### config.mk
export PLATFORM = asap7
export DESIGN_NAME = button_press_classifier_flat
export DESIGN_NICKNAME = d
export VERILOG_FILES = /design/src/rtl/button_press_classifier_pkg.sv /design/src/rtl/button_press_classifier_if.sv /design/src/rtl/button_press_classifier_tick_counter.sv /design/src/rtl/button_press_classifier.sv /design/src/flat_wrapper.sv
export SDC_FILE = /design/constraint.sdc
export NUM_CORES = 1
export LEC_CHECK = 0
export ABC_AREA = 1
export BUFFER_PORTS_ARGS = -buffer_cell BUFx4_ASAP7_75t_R
export CORE_AREA = 1.2 1.2 7.7 7.9
export CORNER = BC
export DETAILED_ROUTE_END_ITERATION = 10
export DIE_AREA = 0 0 8.9 9.1
export PLACE_DENSITY = 0.85
export SKIP_CTS_REPAIR_TIMING = 1
export SLEW_MARGIN = 30
export SYNTH_ARGS = -nofsm -noshare
export SYNTH_HDL_FRONTEND = slang
export SYNTH_HIERARCHICAL = 1
export SYNTH_MINIMUM_KEEP_SIZE = 0
export SYNTH_SLANG_ARGS = --single-unit
export TNS_END_PERCENT = 30
### constraint.sdc
# times in ps, capacitances in fF
create_clock -name clk_169344 -period 205 [get_ports clk_169344]
set_input_delay 10.25 -clock clk_169344 [delete_from_list [all_inputs] [get_ports clk_169344]]
set_output_delay 10.25 -clock clk_169344 [all_outputs]
set_load 2 [all_outputs]
### src/rtl/button_press_classifier_pkg.sv
// Shared types and defaults for the push-button classifier and sibling UI blocks.
// Holds the classifier state encoding, default tick counts and event pulse bundle.
package btn_pkg;

    typedef enum logic [1:0] {
        IDLE  = 2'd0,
        PRESS = 2'd1,
        LONG  = 2'd2
    } state_t;

    localparam int LONG_TICKS_DEF   = 200;
    localparam int REPEAT_TICKS_DEF = 40;
    localparam int PRESS_COUNT_W    = 8;

    // One bit per single-cycle event; all fields pulse for exactly one tick.
    typedef struct packed {
        logic short_press;
        logic long_press;
        logic release_evt;
        logic repeat_evt;
    } btn_evt_t;

    localparam btn_evt_t EVT_NONE = '{default: 1'b0};

endpackage

### src/rtl/button_press_classifier_if.sv
// Bundle between the debounced button source and the classifier's event consumers.
// The classifier connects through the slave modport; the source/UI side uses master.
interface button_press_classifier_if;
    import btn_pkg::*;

    logic                     btn_deb;
    logic                     btn_held;
    logic                     short_press;
    logic                     long_press;
    logic                     release_evt;
    logic                     repeat_evt;
    logic [PRESS_COUNT_W-1:0] press_count;

    modport master (
        output btn_deb,
        input  btn_held, short_press, long_press, release_evt, repeat_evt, press_count
    );

    modport slave (
        input  btn_deb,
        output btn_held, short_press, long_press, release_evt, repeat_evt, press_count
    );

endinterface

### src/rtl/button_press_classifier_tick_counter.sv
// Saturating up-counter with synchronous clear (clear has priority over enable).
// Used for the hold-length counter and the auto-repeat interval counter.
module btn_tick_counter #(
    parameter int W   = 8,
    parameter int MAX = 255
) (
    input  logic         clk,
    input  logic         rst,
    input  logic         clr,
    input  logic         en,
    output logic [W-1:0] count
);

    localparam logic [W-1:0] MAX_Q = W'(MAX);
    localparam logic [W-1:0] ONE_Q = W'(1);

    logic [W-1:0] count_r;

    // Count register: clear, saturating increment, or hold.
    always_ff @(posedge clk or posedge rst) begin
        if (rst) begin
            count_r <= '0;
        end else if (clr) begin
            count_r <= '0;
        end else if (en && (count_r != MAX_Q)) begin
            count_r <= count_r + ONE_Q;
        end else begin
            count_r <= count_r;
        end
    end

    assign count = count_r;

endmodule

### src/rtl/button_press_classifier.sv
// Classifies debounced button presses as short/long and emits registered event pulses.
// Auto-repeat while long-held is built only when BTN_AUTOREPEAT_EN is defined.
module button_press_classifier
    import btn_pkg::*;
#(
    parameter  int LONG_TICKS   = LONG_TICKS_DEF,
    parameter  int REPEAT_TICKS = REPEAT_TICKS_DEF,
    localparam int CNT_W        = $clog2(LONG_TICKS + 1)
) (
    input  logic                      clk_169344,
    input  logic                      rst,
    button_press_classifier_if.slave  bus
);

    localparam logic [CNT_W-1:0]         CNT_LAST  = CNT_W'(LONG_TICKS - 1);
    localparam logic [PRESS_COUNT_W-1:0] COUNT_ONE = PRESS_COUNT_W'(1);

    if ((LONG_TICKS < 2) || (REPEAT_TICKS < 1)) begin : g_param_check
        $error("button_press_classifier: LONG_TICKS must be >= 2 and REPEAT_TICKS >= 1");
    end

    state_t                   state_r;
    state_t                   state_s;
    logic                     btn_q_r;
    logic                     held_r;
    btn_evt_t                 evt_r;
    btn_evt_t                 evt_s;
    logic [PRESS_COUNT_W-1:0] press_count_r;
    logic [CNT_W-1:0]         cnt_s;
    logic                     cnt_clr_s;
    logic                     cnt_en_s;
    logic                     rep_hit_s;

    btn_tick_counter #(
        .W   (CNT_W),
        .MAX (LONG_TICKS - 1)
    ) u_hold_cnt (
        .clk   (clk_169344),
        .rst   (rst),
        .clr   (cnt_clr_s),
        .en    (cnt_en_s),
        .count (cnt_s)
    );

`ifdef BTN_AUTOREPEAT_EN
    localparam int               REP_W    = $clog2(REPEAT_TICKS + 1);
    localparam logic [REP_W-1:0] REP_LAST = REP_W'(REPEAT_TICKS - 1);

    logic [REP_W-1:0] rep_cnt_s;
    logic             rep_clr_s;
    logic             rep_en_s;

    // Interval counter restarts after each repeat pulse and whenever not long-held.
    always_comb begin
        rep_hit_s = (state_r == LONG) && bus.btn_deb && (rep_cnt_s == REP_LAST);
        rep_clr_s = !((state_r == LONG) && bus.btn_deb) || rep_hit_s;
        rep_en_s  = !rep_clr_s;
    end

    btn_tick_counter #(
        .W   (REP_W),
        .MAX (REPEAT_TICKS - 1)
    ) u_repeat_cnt (
        .clk   (clk_169344),
        .rst   (rst),
        .clr   (rep_clr_s),
        .en    (rep_en_s),
        .count (rep_cnt_s)
    );
`else
    assign rep_hit_s = 1'b0;
`endif

    // Next-state and event decode; a release in PRESS beats the long threshold.
    always_comb begin
        state_s             = state_r;
        evt_s               = EVT_NONE;
        evt_s.repeat_evt    = rep_hit_s;
        cnt_clr_s           = (state_r != PRESS);
        cnt_en_s            = (state_r == PRESS) && bus.btn_deb;
        case (state_r)
            IDLE: begin
                if (bus.btn_deb && !btn_q_r) begin
                    state_s = PRESS;
                end else begin
                    state_s = IDLE;
                end
            end
            PRESS: begin
                if (!bus.btn_deb) begin
                    state_s           = IDLE;
                    evt_s.short_press = 1'b1;
                    evt_s.release_evt = 1'b1;
                end else if (cnt_s == CNT_LAST) begin
                    state_s          = LONG;
                    evt_s.long_press = 1'b1;
                end else begin
                    state_s = PRESS;
                end
            end
            LONG: begin
                if (!bus.btn_deb) begin
                    state_s           = IDLE;
                    evt_s.release_evt = 1'b1;
                end else begin
                    state_s = LONG;
                end
            end
            default: begin
                state_s = IDLE;
            end
        endcase
    end

    // State, previous-sample and registered outputs; btn_q resets high to ignore a held button.
    always_ff @(posedge clk_169344 or posedge rst) begin
        if (rst) begin
            state_r       <= IDLE;
            btn_q_r       <= 1'b1;
            held_r        <= 1'b0;
            evt_r         <= EVT_NONE;
            press_count_r <= '0;
        end else begin
            state_r <= state_s;
            btn_q_r <= bus.btn_deb;
            held_r  <= (state_s != IDLE);
            evt_r   <= evt_s;
            if (evt_s.short_press) begin
                press_count_r <= press_count_r + COUNT_ONE;
            end else begin
                press_count_r <= press_count_r;
            end
        end
    end

    assign bus.btn_held    = held_r;
    assign bus.short_press = evt_r.short_press;
    assign bus.long_press  = evt_r.long_press;
    assign bus.release_evt = evt_r.release_evt;
    assign bus.repeat_evt  = evt_r.repeat_evt;
    assign bus.press_count = press_count_r;

endmodule

### src/flat_wrapper.sv
// flat-port wrapper written by rule: the top's interface ports become plain ports
module button_press_classifier_flat import btn_pkg::*;
#(
    parameter  int LONG_TICKS   = LONG_TICKS_DEF,
    parameter  int REPEAT_TICKS = REPEAT_TICKS_DEF,
    localparam int CNT_W        = $clog2(LONG_TICKS + 1)
)
  (clk_169344, rst, bus_btn_deb, bus_btn_held, bus_short_press, bus_long_press, bus_release_evt, bus_repeat_evt, bus_press_count);
  button_press_classifier_if bus_i ();
  input  logic clk_169344;
  input  logic rst;
  input wire logic [$bits(bus_i.btn_deb)-1:0] bus_btn_deb;
  output wire logic [$bits(bus_i.btn_held)-1:0] bus_btn_held;
  output wire logic [$bits(bus_i.short_press)-1:0] bus_short_press;
  output wire logic [$bits(bus_i.long_press)-1:0] bus_long_press;
  output wire logic [$bits(bus_i.release_evt)-1:0] bus_release_evt;
  output wire logic [$bits(bus_i.repeat_evt)-1:0] bus_repeat_evt;
  output wire logic [$bits(bus_i.press_count)-1:0] bus_press_count;
  assign bus_i.btn_deb = bus_btn_deb;
  assign bus_btn_held = bus_i.btn_held;
  assign bus_short_press = bus_i.short_press;
  assign bus_long_press = bus_i.long_press;
  assign bus_release_evt = bus_i.release_evt;
  assign bus_repeat_evt = bus_i.repeat_evt;
  assign bus_press_count = bus_i.press_count;
  button_press_classifier #(.LONG_TICKS(LONG_TICKS), .REPEAT_TICKS(REPEAT_TICKS)) u_core (.clk_169344(clk_169344), .rst(rst), .bus(bus_i));
endmodule
Word level (Yosys, flattened, before mapping)
Index checks and enable logic that the tools add are counted.

Flip-flop bits (word level): 23. Bits in latches: 0. RAM bits: 0. ROM bits: 0. Output and inout bits: 13. Word-level logic and storage cells: 35. Memories: 0.

Add/subtract/negate cells: 2. $mul: 0. Div/mod/pow operators: 0. Magnitude comparators: 0. Eq/ne operators: 5. Shift operators: 0. Muxes and demuxes: 12. Bitwise operators: 0. Reductions and logical operators: 8.

Operator list (count): adder 8 x 1 -> 8 bit (second input constant) (2); two-way mux 8 bit (2); == test 8 bit (second input constant) (1); two-way mux 2 bit (4); inequality test 8 bit (second input constant) (1); one-hot mux 2 bit (3 select lines) (1); two-way mux 1 bit (5); nonzero test 2 bit (2); logical AND 1 bit (3); == test 2 x 1 -> 1 bit (second input constant) (1); == test 2 bit (second input constant) (1); zero test 2 bit (1); inequality test 2 x 1 -> 1 bit (second input constant) (1); OR reduction 2 bit (1); zero test 1 bit (1).

Longest topological paths before layout
Gate-level depths: netlist of run 1.

Word-level depth: 5. Depth in mapped cells: 8. Gate-level depth less buffers: 8.

Hierarchy
The synthesis of run 1 kept the hierarchy.

By module, submodules not included: button_press_classifier (times used 1, cells each 84, area an instance 11.883 um^2); btn_tick_counter (times used 1, cells each 82, area an instance 10.410 um^2).

Worst setup path before layout of run 1
OpenSTA, ideal clock, no wires.

Kind: register -> register. From: register u_core.u_hold_cnt.count_r[0], in the netlist u_core/u_hold_cnt/count[0]. To: register u_core.u_hold_cnt.count_r[1], in the netlist u_core/u_hold_cnt/count[1]. Library setup time: 14.9 ps. Arrival time: 160.0 ps. Required time: 190.1 ps. Setup slack: 30.1 ps. Stages on the path, launching flop included: 7. Path buffers: 0. Cell sequence: DFFASRHQNx1 > NOR2x2 > NAND2x1 > OAI21x1 > NAND2x1 > NAND2x1 > NAND2x2.

Word-level cells in the longest chain between the ends: 3. Elaborated cells between the ends (all ways): 6. Classes of those cells: add/sub: 1; eq/ne: 1; mux: 2; reduce/logical: 2.

Ends and longest elaborated chain: from (decl) (line button_press_classifier_tick_counter.sv:17) `logic [W-1:0] count_r;`; from (signal assigned) (line button_press_classifier_tick_counter.sv:26) `count_r <= count_r + ONE_Q;`; from (signal assigned) (line button_press_classifier_tick_counter.sv:28) `count_r <= count_r;`; adder 8 x 1 -> 8 bit / inequality test 8 bit (equally long branches) (line button_press_classifier_tick_counter.sv:26, button_press_classifier_tick_counter.sv:25); two-way mux 8 bit / logical AND 1 bit (equally long branches) (line button_press_classifier_tick_counter.sv:25) `end else if (en && (count_r != MAX_Q)) begin`; two-way mux 8 bit / nonzero test 2 bit (equally long branches).

Parallel ways exist; a longest one is shown, timed or not. The select of a mux whose other input is x is not followed. A chain may end at the register's enable or synchronous reset.

Worst setup path after layout of run 1
From: register u_core.u_hold_cnt.count_r[1], in the netlist u_core/u_hold_cnt/count[1]. To: register u_core.u_hold_cnt.count_r[1], in the netlist u_core/u_hold_cnt/count[1].

Same word-level chain as after synthesis.

==> results of run 1 <==
-- report_power, final --
group          internal, W  switching (W)
clock network    0.0000262      0.0000519
logic            0.0000892      0.0000996
registers         0.000161      0.0000284
total             0.000276       0.000180
-- registers in the layout, summed over array words and instances, names as in the netlist --
signal / count
u_core/bus.btn_held: 1
u_core/u_hold_cnt/count: 8
u_core/bus.long_press: 1
u_core/state_r: 2
u_core/bus.press_count: 8
u_core/bus.short_press: 1
u_core/btn_q_r: 1
u_core/bus.release_evt: 1
-- final timing paths --
path                       cells after the start  slack, ps                    endpoint                       start
setup reg to reg                               6         24  u_core/u_hold_cnt/count[1]  u_core/u_hold_cnt/count[1]
setup / recovery                               6         24  u_core/u_hold_cnt/count[1]  u_core/u_hold_cnt/count[1]
hold / removal                                 3          4              u_core/btn_q_r                 bus_btn_deb
min in group asynchronous                      4          5   u_core/bus.press_count[1]                         rst
max in group asynchronous                      4        173              u_core/btn_q_r                         rst
hold reg to reg                                1         42   u_core/bus.press_count[7]   u_core/bus.press_count[7]
-- logic make-up after synthesis --
family	synth area share (%)
AND/OR/NAND/NOR	38.2
flip-flops	39.1
AO/OA/AOI/OAI	5.95
XOR/XNOR	7.26
other	0.589
buffers and inverters	8.89
-- cell usage after synthesis --
cell type    instances  share of area (%)
AND2x2               3                1.2
AND3x1               3                1.2
AND4x1               2               0.92
AND4x2               1               0.52
AO21x1               2               0.78
AOI21x1              8                4.2
BUFx2                1               0.33
BUFx3                1               0.39
BUFx6f               1               0.65
DFFASRHQNx1         23                 39
INVx1               26                5.1
INVx2                6                1.6
INVx4                1               0.39
INVx5                1               0.46
NAND2x1             34                 13
NAND2x2              3                2.0
NAND3x1              5                3.6
NAND3x2              1                1.3
NOR2x1              19                7.5
NOR2x2               7                4.6
NOR3x1               3                2.2
OA21x2               1               0.46
OAI21x1              1               0.52
TIEHIx1              2               0.39
TIELOx1              1               0.20
XOR2x1               1               0.78
XOR2x2               9                6.5
-- final cells by class --
type / instances / area (um^2)
Clock buffer: 4 / 0.292
Fill cell: 216 / 14.9
Sequential cell: 23 / 8.72
Timing Repair Buffer: 23 / 2.16
Tie cell: 24 / 1.05
Inverter: 34 / 1.68
Tap cell: 48 / 1.40
Multi-Input combinational cell: 103 / 11.5
-- cells in the final DEF, fill, tap and decap left out --
master	Yosys	layout
NAND2x1	34	34
INVx1	26	26
DFFASRHQNx1	23	23
TIEHIx1	2	23
NOR2x1	19	19
BUFx4	0	14
XOR2x2	9	9
BUFx2	1	8
AOI21x1	8	8
NOR2x2	7	7
INVx2	6	6
BUFx3	1	5
NAND3x1	5	5
NAND2x2	3	3
NOR3x1	3	3
AND3x1	3	3
AND2x2	3	3
AND4x1	2	2
AO21x1	2	2
INVx4	1	1
NAND3x2	1	1
XOR2x1	1	1
OA21x2	1	1
AND4x2	1	1
TIELOx1	1	1
INVx5	1	1
OAI21x1	1	1
-- worst max-delay path: stages (launching register included) --
cell	delay, ps
DFFASRHQNx1	61
NOR2x2	22
NAND2x1	15
OAI21x1	25
NAND2x1	23
NAND2x1	13
NAND2x2	10
-- per-layer routing --
metal  track usage [%]  up-vias  share of wire (%)
M1                   -      550                  -
M2                11.5      750                 38
M3                11.3       59                 52
M4                1.53        8                7.8
M5                1.43        0                2.2
M6                   0        0                  0
M7                   0        -                  0
-- stage by stage --
step / setup slack, ps / cell area, um^2
final: 24.3 / 26.8
after global routing: 17.7 / 26.8
after CTS: 24.6 / 26.5
after detailed placement: 27.2 / 26.2
after global placement: 30.2 / 26.2
after floorplan: 30.1 / 23.2
==> results.toml, run 1 <==
[clock_tree]
cts_buffers = 3
clk_pin_slew_worst_paths_ps = 30
ctsRootBufferMaster = "BUFx2"
h-tree-depth = 1
clk_path_buf_depth = 2
clk_latency_ps = 36
cts_tree = "done"
cts.sink_count = 23

[yosys]
synth_area_per_cell_um2 = 0.134
synth-seq-cells = 23
yosys_warnings = 34
syn-cell-area_um2 = 22.3
synth_cells = 166
yosysSeqAreaShare_pct = 39.1
synth_cell_type_count = 27

[power]
total_power_w = 0.000456
p_leak_nw = 13.3
p_per_area_nw_per_um2 = 17000
ir_drop_uv = 3600

[timing]
max_freq_ghz = 5.53
worstMarginPinSlew_ps = 59.2
period_needed_ps = 181
setup_tns_ps = 0
finalSetupViolCount = 0
relSlewSlack_pct = 81.5
hold_ws_ps = 4.24
drv_slew = 0
rsz0062_at_grt = "false"
fin_crit_sh_pct = 88.1
finalHoldViolCount = 0
finClkSkew_ps = 3.42

[layout]
fin_util_pct = 64.3
drive_above_1_share_pct = 28.4
antenna_cells = 0
area_delta_synth_final_pct = 20.0
nets = 215
layout.cells.non_filler = 259

[grt]
track_usage_pct = 5.32
grt_max_degree = 16
globalRouteOverflowTotal = 0
first_global_vias = 1279
grt_pass1_wl_um = 551

[route]
wire_per_inst_um = 1.24
ant_nets = 0
m2_length_um = 123
route.m3.wl_um = 166
num_vias = 1367
routed_wl_um = 322
drtIter0Drc = 15
wl_m4_um = 25
drt_pre_antenna_iters = 4
drcViolationCount = 0
via_per_inst = 5.28

[placed_design]
gp_congestion = 0.490
portBuffers = 14
placedCellCount = 251
dpl.hpwl_um = 261

[floorplanning]
start_util_pct = 53.5
num_rows = 24
die_h_um = 9.10
die_w_um = 8.90
dieArea_um2 = 81.0
core_area_um2 = 41.6
io_pins = 16

[setup_path]
crit_path_end_kind = "register"
worstSetupPathType = "register to register"
cp-start-kind = "register"
path_max_fanout = 6
worstPathArrival_ps = 207
required_ps = 231

[outcome]
status = "finished clean"

[hold_path]
hp-class = "primary input to register"

[run]
maxCapViolCount = 0
(Power assumes the default switching activity.)
==> run 2: changes to the inputs <==
CORE_AREA = 1.2 1.2 7.4 7.6   (was 1.2 1.2 7.7 7.9)
DIE_AREA = 0 0 8.6 8.8   (was 0 0 8.9 9.1)
PLACE_DENSITY = 0.84   (was 0.85)
SYNTH_HIERARCHICAL = default   (was 1)
SYNTH_MINIMUM_KEEP_SIZE = default   (was 0)
==> run 2 against run 1 <==
Compared with the run above: register-to-register slack barely moved; wire length fell by 6.8%; critical endpoint is now u_core.u_hold_cnt.count[6]; clock power increased by 34%; critical path depth increased by 1; combinational power about the same; final area decreased by 8.4%; sequential cell count unchanged; critical path type unchanged.
==> results.toml, run 2 <==
[timing]
max_freq_ghz = 5.53
setup_tns_ps = 0
finClkSkew_ps = 3.01
hold_ws_ps = 4.54
drv_slew = 0
fin_crit_sh_pct = 88.3
period_needed_ps = 181
worstMarginPinSlew_ps = 92.5
rsz0062_at_grt = "false"
relSlewSlack_pct = 71.1
finalSetupViolCount = 0
worst_slack_ps = 24.0
finalHoldViolCount = 0

[setup_path]
critPathBufInv = 2
path_cells = "INVx2 -> AND2x4 -> NAND2x2 -> OAI21x1 -> NAND2x2 -> INVx3 -> OAI21x1"
reg2reg_depth = 7
r2r-end = "u_core.u_hold_cnt.count[6]"
timing.rr.start = "u_core.u_hold_cnt.count[2]"
critical_path.startpoint = "u_core.u_hold_cnt.count[2]"
cp.depth = 7
crit_path_end_kind = "register"
endpoint = "u_core.u_hold_cnt.count[6]"
worstSetupPathType = "register to register"
worst_path_max_delay_cell = "DFFASRHQNx1"
cpLargestDelayFamily = "flip-flops"
worstPathArrival_ps = 204
slowest_delay_ps = 57
required_ps = 228
reg2reg_slack_ps = 24
path_max_fanout = 8
cp-start-kind = "register"

[floorplanning]
io_pins = 16
core_area_um2 = 38.2
die_w_um = 8.60
num_rows = 23
start_util_pct = 52.1
dieArea_um2 = 75.7
die_h_um = 8.80

[yosys]
synth_area_per_cell_um2 = 0.143
synthAdderAreaFrac_pct = 0
synth_comb_area_leader = "simple AND/OR/NAND/NOR gates"
yosys_warnings = 1
synth_cells = 139
synth_compound_area_share_pct = 12.9
synthTopCellsByCount = "23 x DFFASRHQNx1, 20 x INVx1, 16 x NAND2x1, 10 x OAI21x1, 9 x NOR2x1"
synth_cell_type_count = 27
synth-simple-area-share_pct = 28.8
synthArstFlopShare_pct = 100
yosysSeqAreaShare_pct = 43.8
yosys.area.top_type = "DFFASRHQNx1"
synth_area_leaders = "DFFASRHQNx1 44%, NAND2x1 7.0%, OAI21x1 5.9%"
yosysMostFrequentCell = "DFFASRHQNx1"
synth-xor-area-share_pct = 6.59
synth-seq-cells = 23
synth_top_area_share_pct = 43.8
syn-cell-area_um2 = 19.9
ys.flop_type = "DFFASRHQNx1"

[placed_design]
portBuffers = 14
dpl.hpwl_um = 247
dp_slack_ps = 30.0
gp_congestion = 0.484

[route]
routed_wl_um = 300
drt_pre_antenna_iters = 2
drtIter0Drc = 18
drcViolationCount = 0
num_vias = 1237
wire_per_inst_um = 1.30
ant_nets = 0
via_per_inst = 5.38

[clock_tree]
cts_buffers = 3
clk_pin_slew_worst_paths_ps = 29
clk_latency_ps = 36
clk_path_buf_depth = 2
cts_tree = "done"
ctsRootBufferMaster = "BUFx2"
cts.sink_count = 23
h-tree-depth = 1

[power]
swShare_pct = 35.9
p_per_area_nw_per_um2 = 19700
power_frac_comb_pct = 39.0
internal_power_w = 0.000309
p_clk_share_pct = 21.7
p_sw_w = 0.000173
seqPwrFrac_pct = 39.3
ir_drop_uv = 7370
p_leak_nw = 12.4

[grt]
grt_pass1_wl_um = 519
grt_max_degree = 16
m4_usage_pct = 0.800
grt.m3_usage_pct = 11.9
use_m2_pct = 10.4
globalRouteOverflowTotal = 0
first_global_vias = 1212
track_usage_pct = 5.19
grt-busiest-layer = "M3"

[layout]
final_cell_mix = "23 x DFFASRHQNx1, 23 x TIEHIx1, 20 x INVx1"
antenna_cells = 0
multi_input_area_um2 = 9.61
drive_above_1_share_pct = 28.8
seq_area_um2 = 8.72
nets = 188
fill_cells = 197
area_delta_synth_final_pct = 23.1

[outcome]
status = "finished clean"

[hold_path]
hp-class = "primary input to register"

[run]
maxCapViolCount = 0
## run 2: cell count changes in the layout (fill, tap and decap cells not counted), moves of 2 or more
| cell | delta |
|---|---|
| AND3x1 | +2 |
| XOR2x2 | -3 |
| BUFx2 | -2 |
| NOR2x1 | -10 |
| NAND2x2 | +2 |
| NOR2x2 | -4 |
| NAND2x1 | -18 |
| AO21x1 | +5 |
| INVx1 | -6 |
| AOI21x1 | -3 |
| OAI21x1 | +9 |
## run 2: final cells by class
type | instances | share of cell area, %
clock buffers | 4 | 1.84
inverters | 27 | 5.47
multi-input cells | 85 | 39.2
flip-flops and latches | 23 | 35.6
well taps | 46 | 5.47
tie cells | 24 | 4.28
repair buffers | 21 | 8.15
## run 2: worst min path at each step
stage                     start              to  depth (start not counted)
finish              bus_btn_deb  u_core.btn_q_r                          3
detailed placement  bus_btn_deb  u_core.btn_q_r                          1
floorplan           bus_btn_deb  u_core.btn_q_r                          0
global placement    bus_btn_deb  u_core.btn_q_r                          1
global route        bus_btn_deb  u_core.btn_q_r                          3
CTS                 bus_btn_deb  u_core.btn_q_r                          1
## run 2: cell families (layout without fill, tap and decap cells)
kind of cell	Yosys count	count (layout)
and+or+nand+nor	53	53
buffers and inverters	29	52
xor gates and xnor gates	8	8
DFF	23	23
other	2	24
AOI/OAI and AO/OA	24	24
## run 2: tightest hold or removal path, delay by kind of cell
kind / cells / cell delay (ps)
buffers and inverters: 3 / 44
## run 2: power by group through the flow
stage          registers, W  logic (W)  clock network, W
6_report           0.000189   0.000188          0.000105
5_1_grt            0.000192   0.000197          0.000110
4_1_cts            0.000190   0.000189          0.000106
3_5_place_dp       0.000194   0.000188                 0
3_3_place_gp       0.000193   0.000185                 0
2_1_floorplan      0.000195   0.000130                 0
## run 2: layer usage
metal / vias to the layer above / wire (um) / share of wire (%)
M7: - / 0 / 0
M6: 0 / 0 / 0
M5: 0 / 9 / 3.0
M4: 12 / 16 / 5.3
M3: 59 / 167 / 56
M2: 678 / 106 / 35
M1: 488 / - / -
## run 2: metrics by stage
step                      std cells  total power [W]  utilization (%)  instance area, um^2
after CTS                       227         0.000484             63.5                 24.3
after global placement          223         0.000378             62.4                 23.8
after global routing            230         0.000499             64.1                 24.5
after floorplan                 161         0.000325                -                 20.9
after detailed placement        223         0.000382             62.4                 23.8
final                           230         0.000482             64.1                 24.5
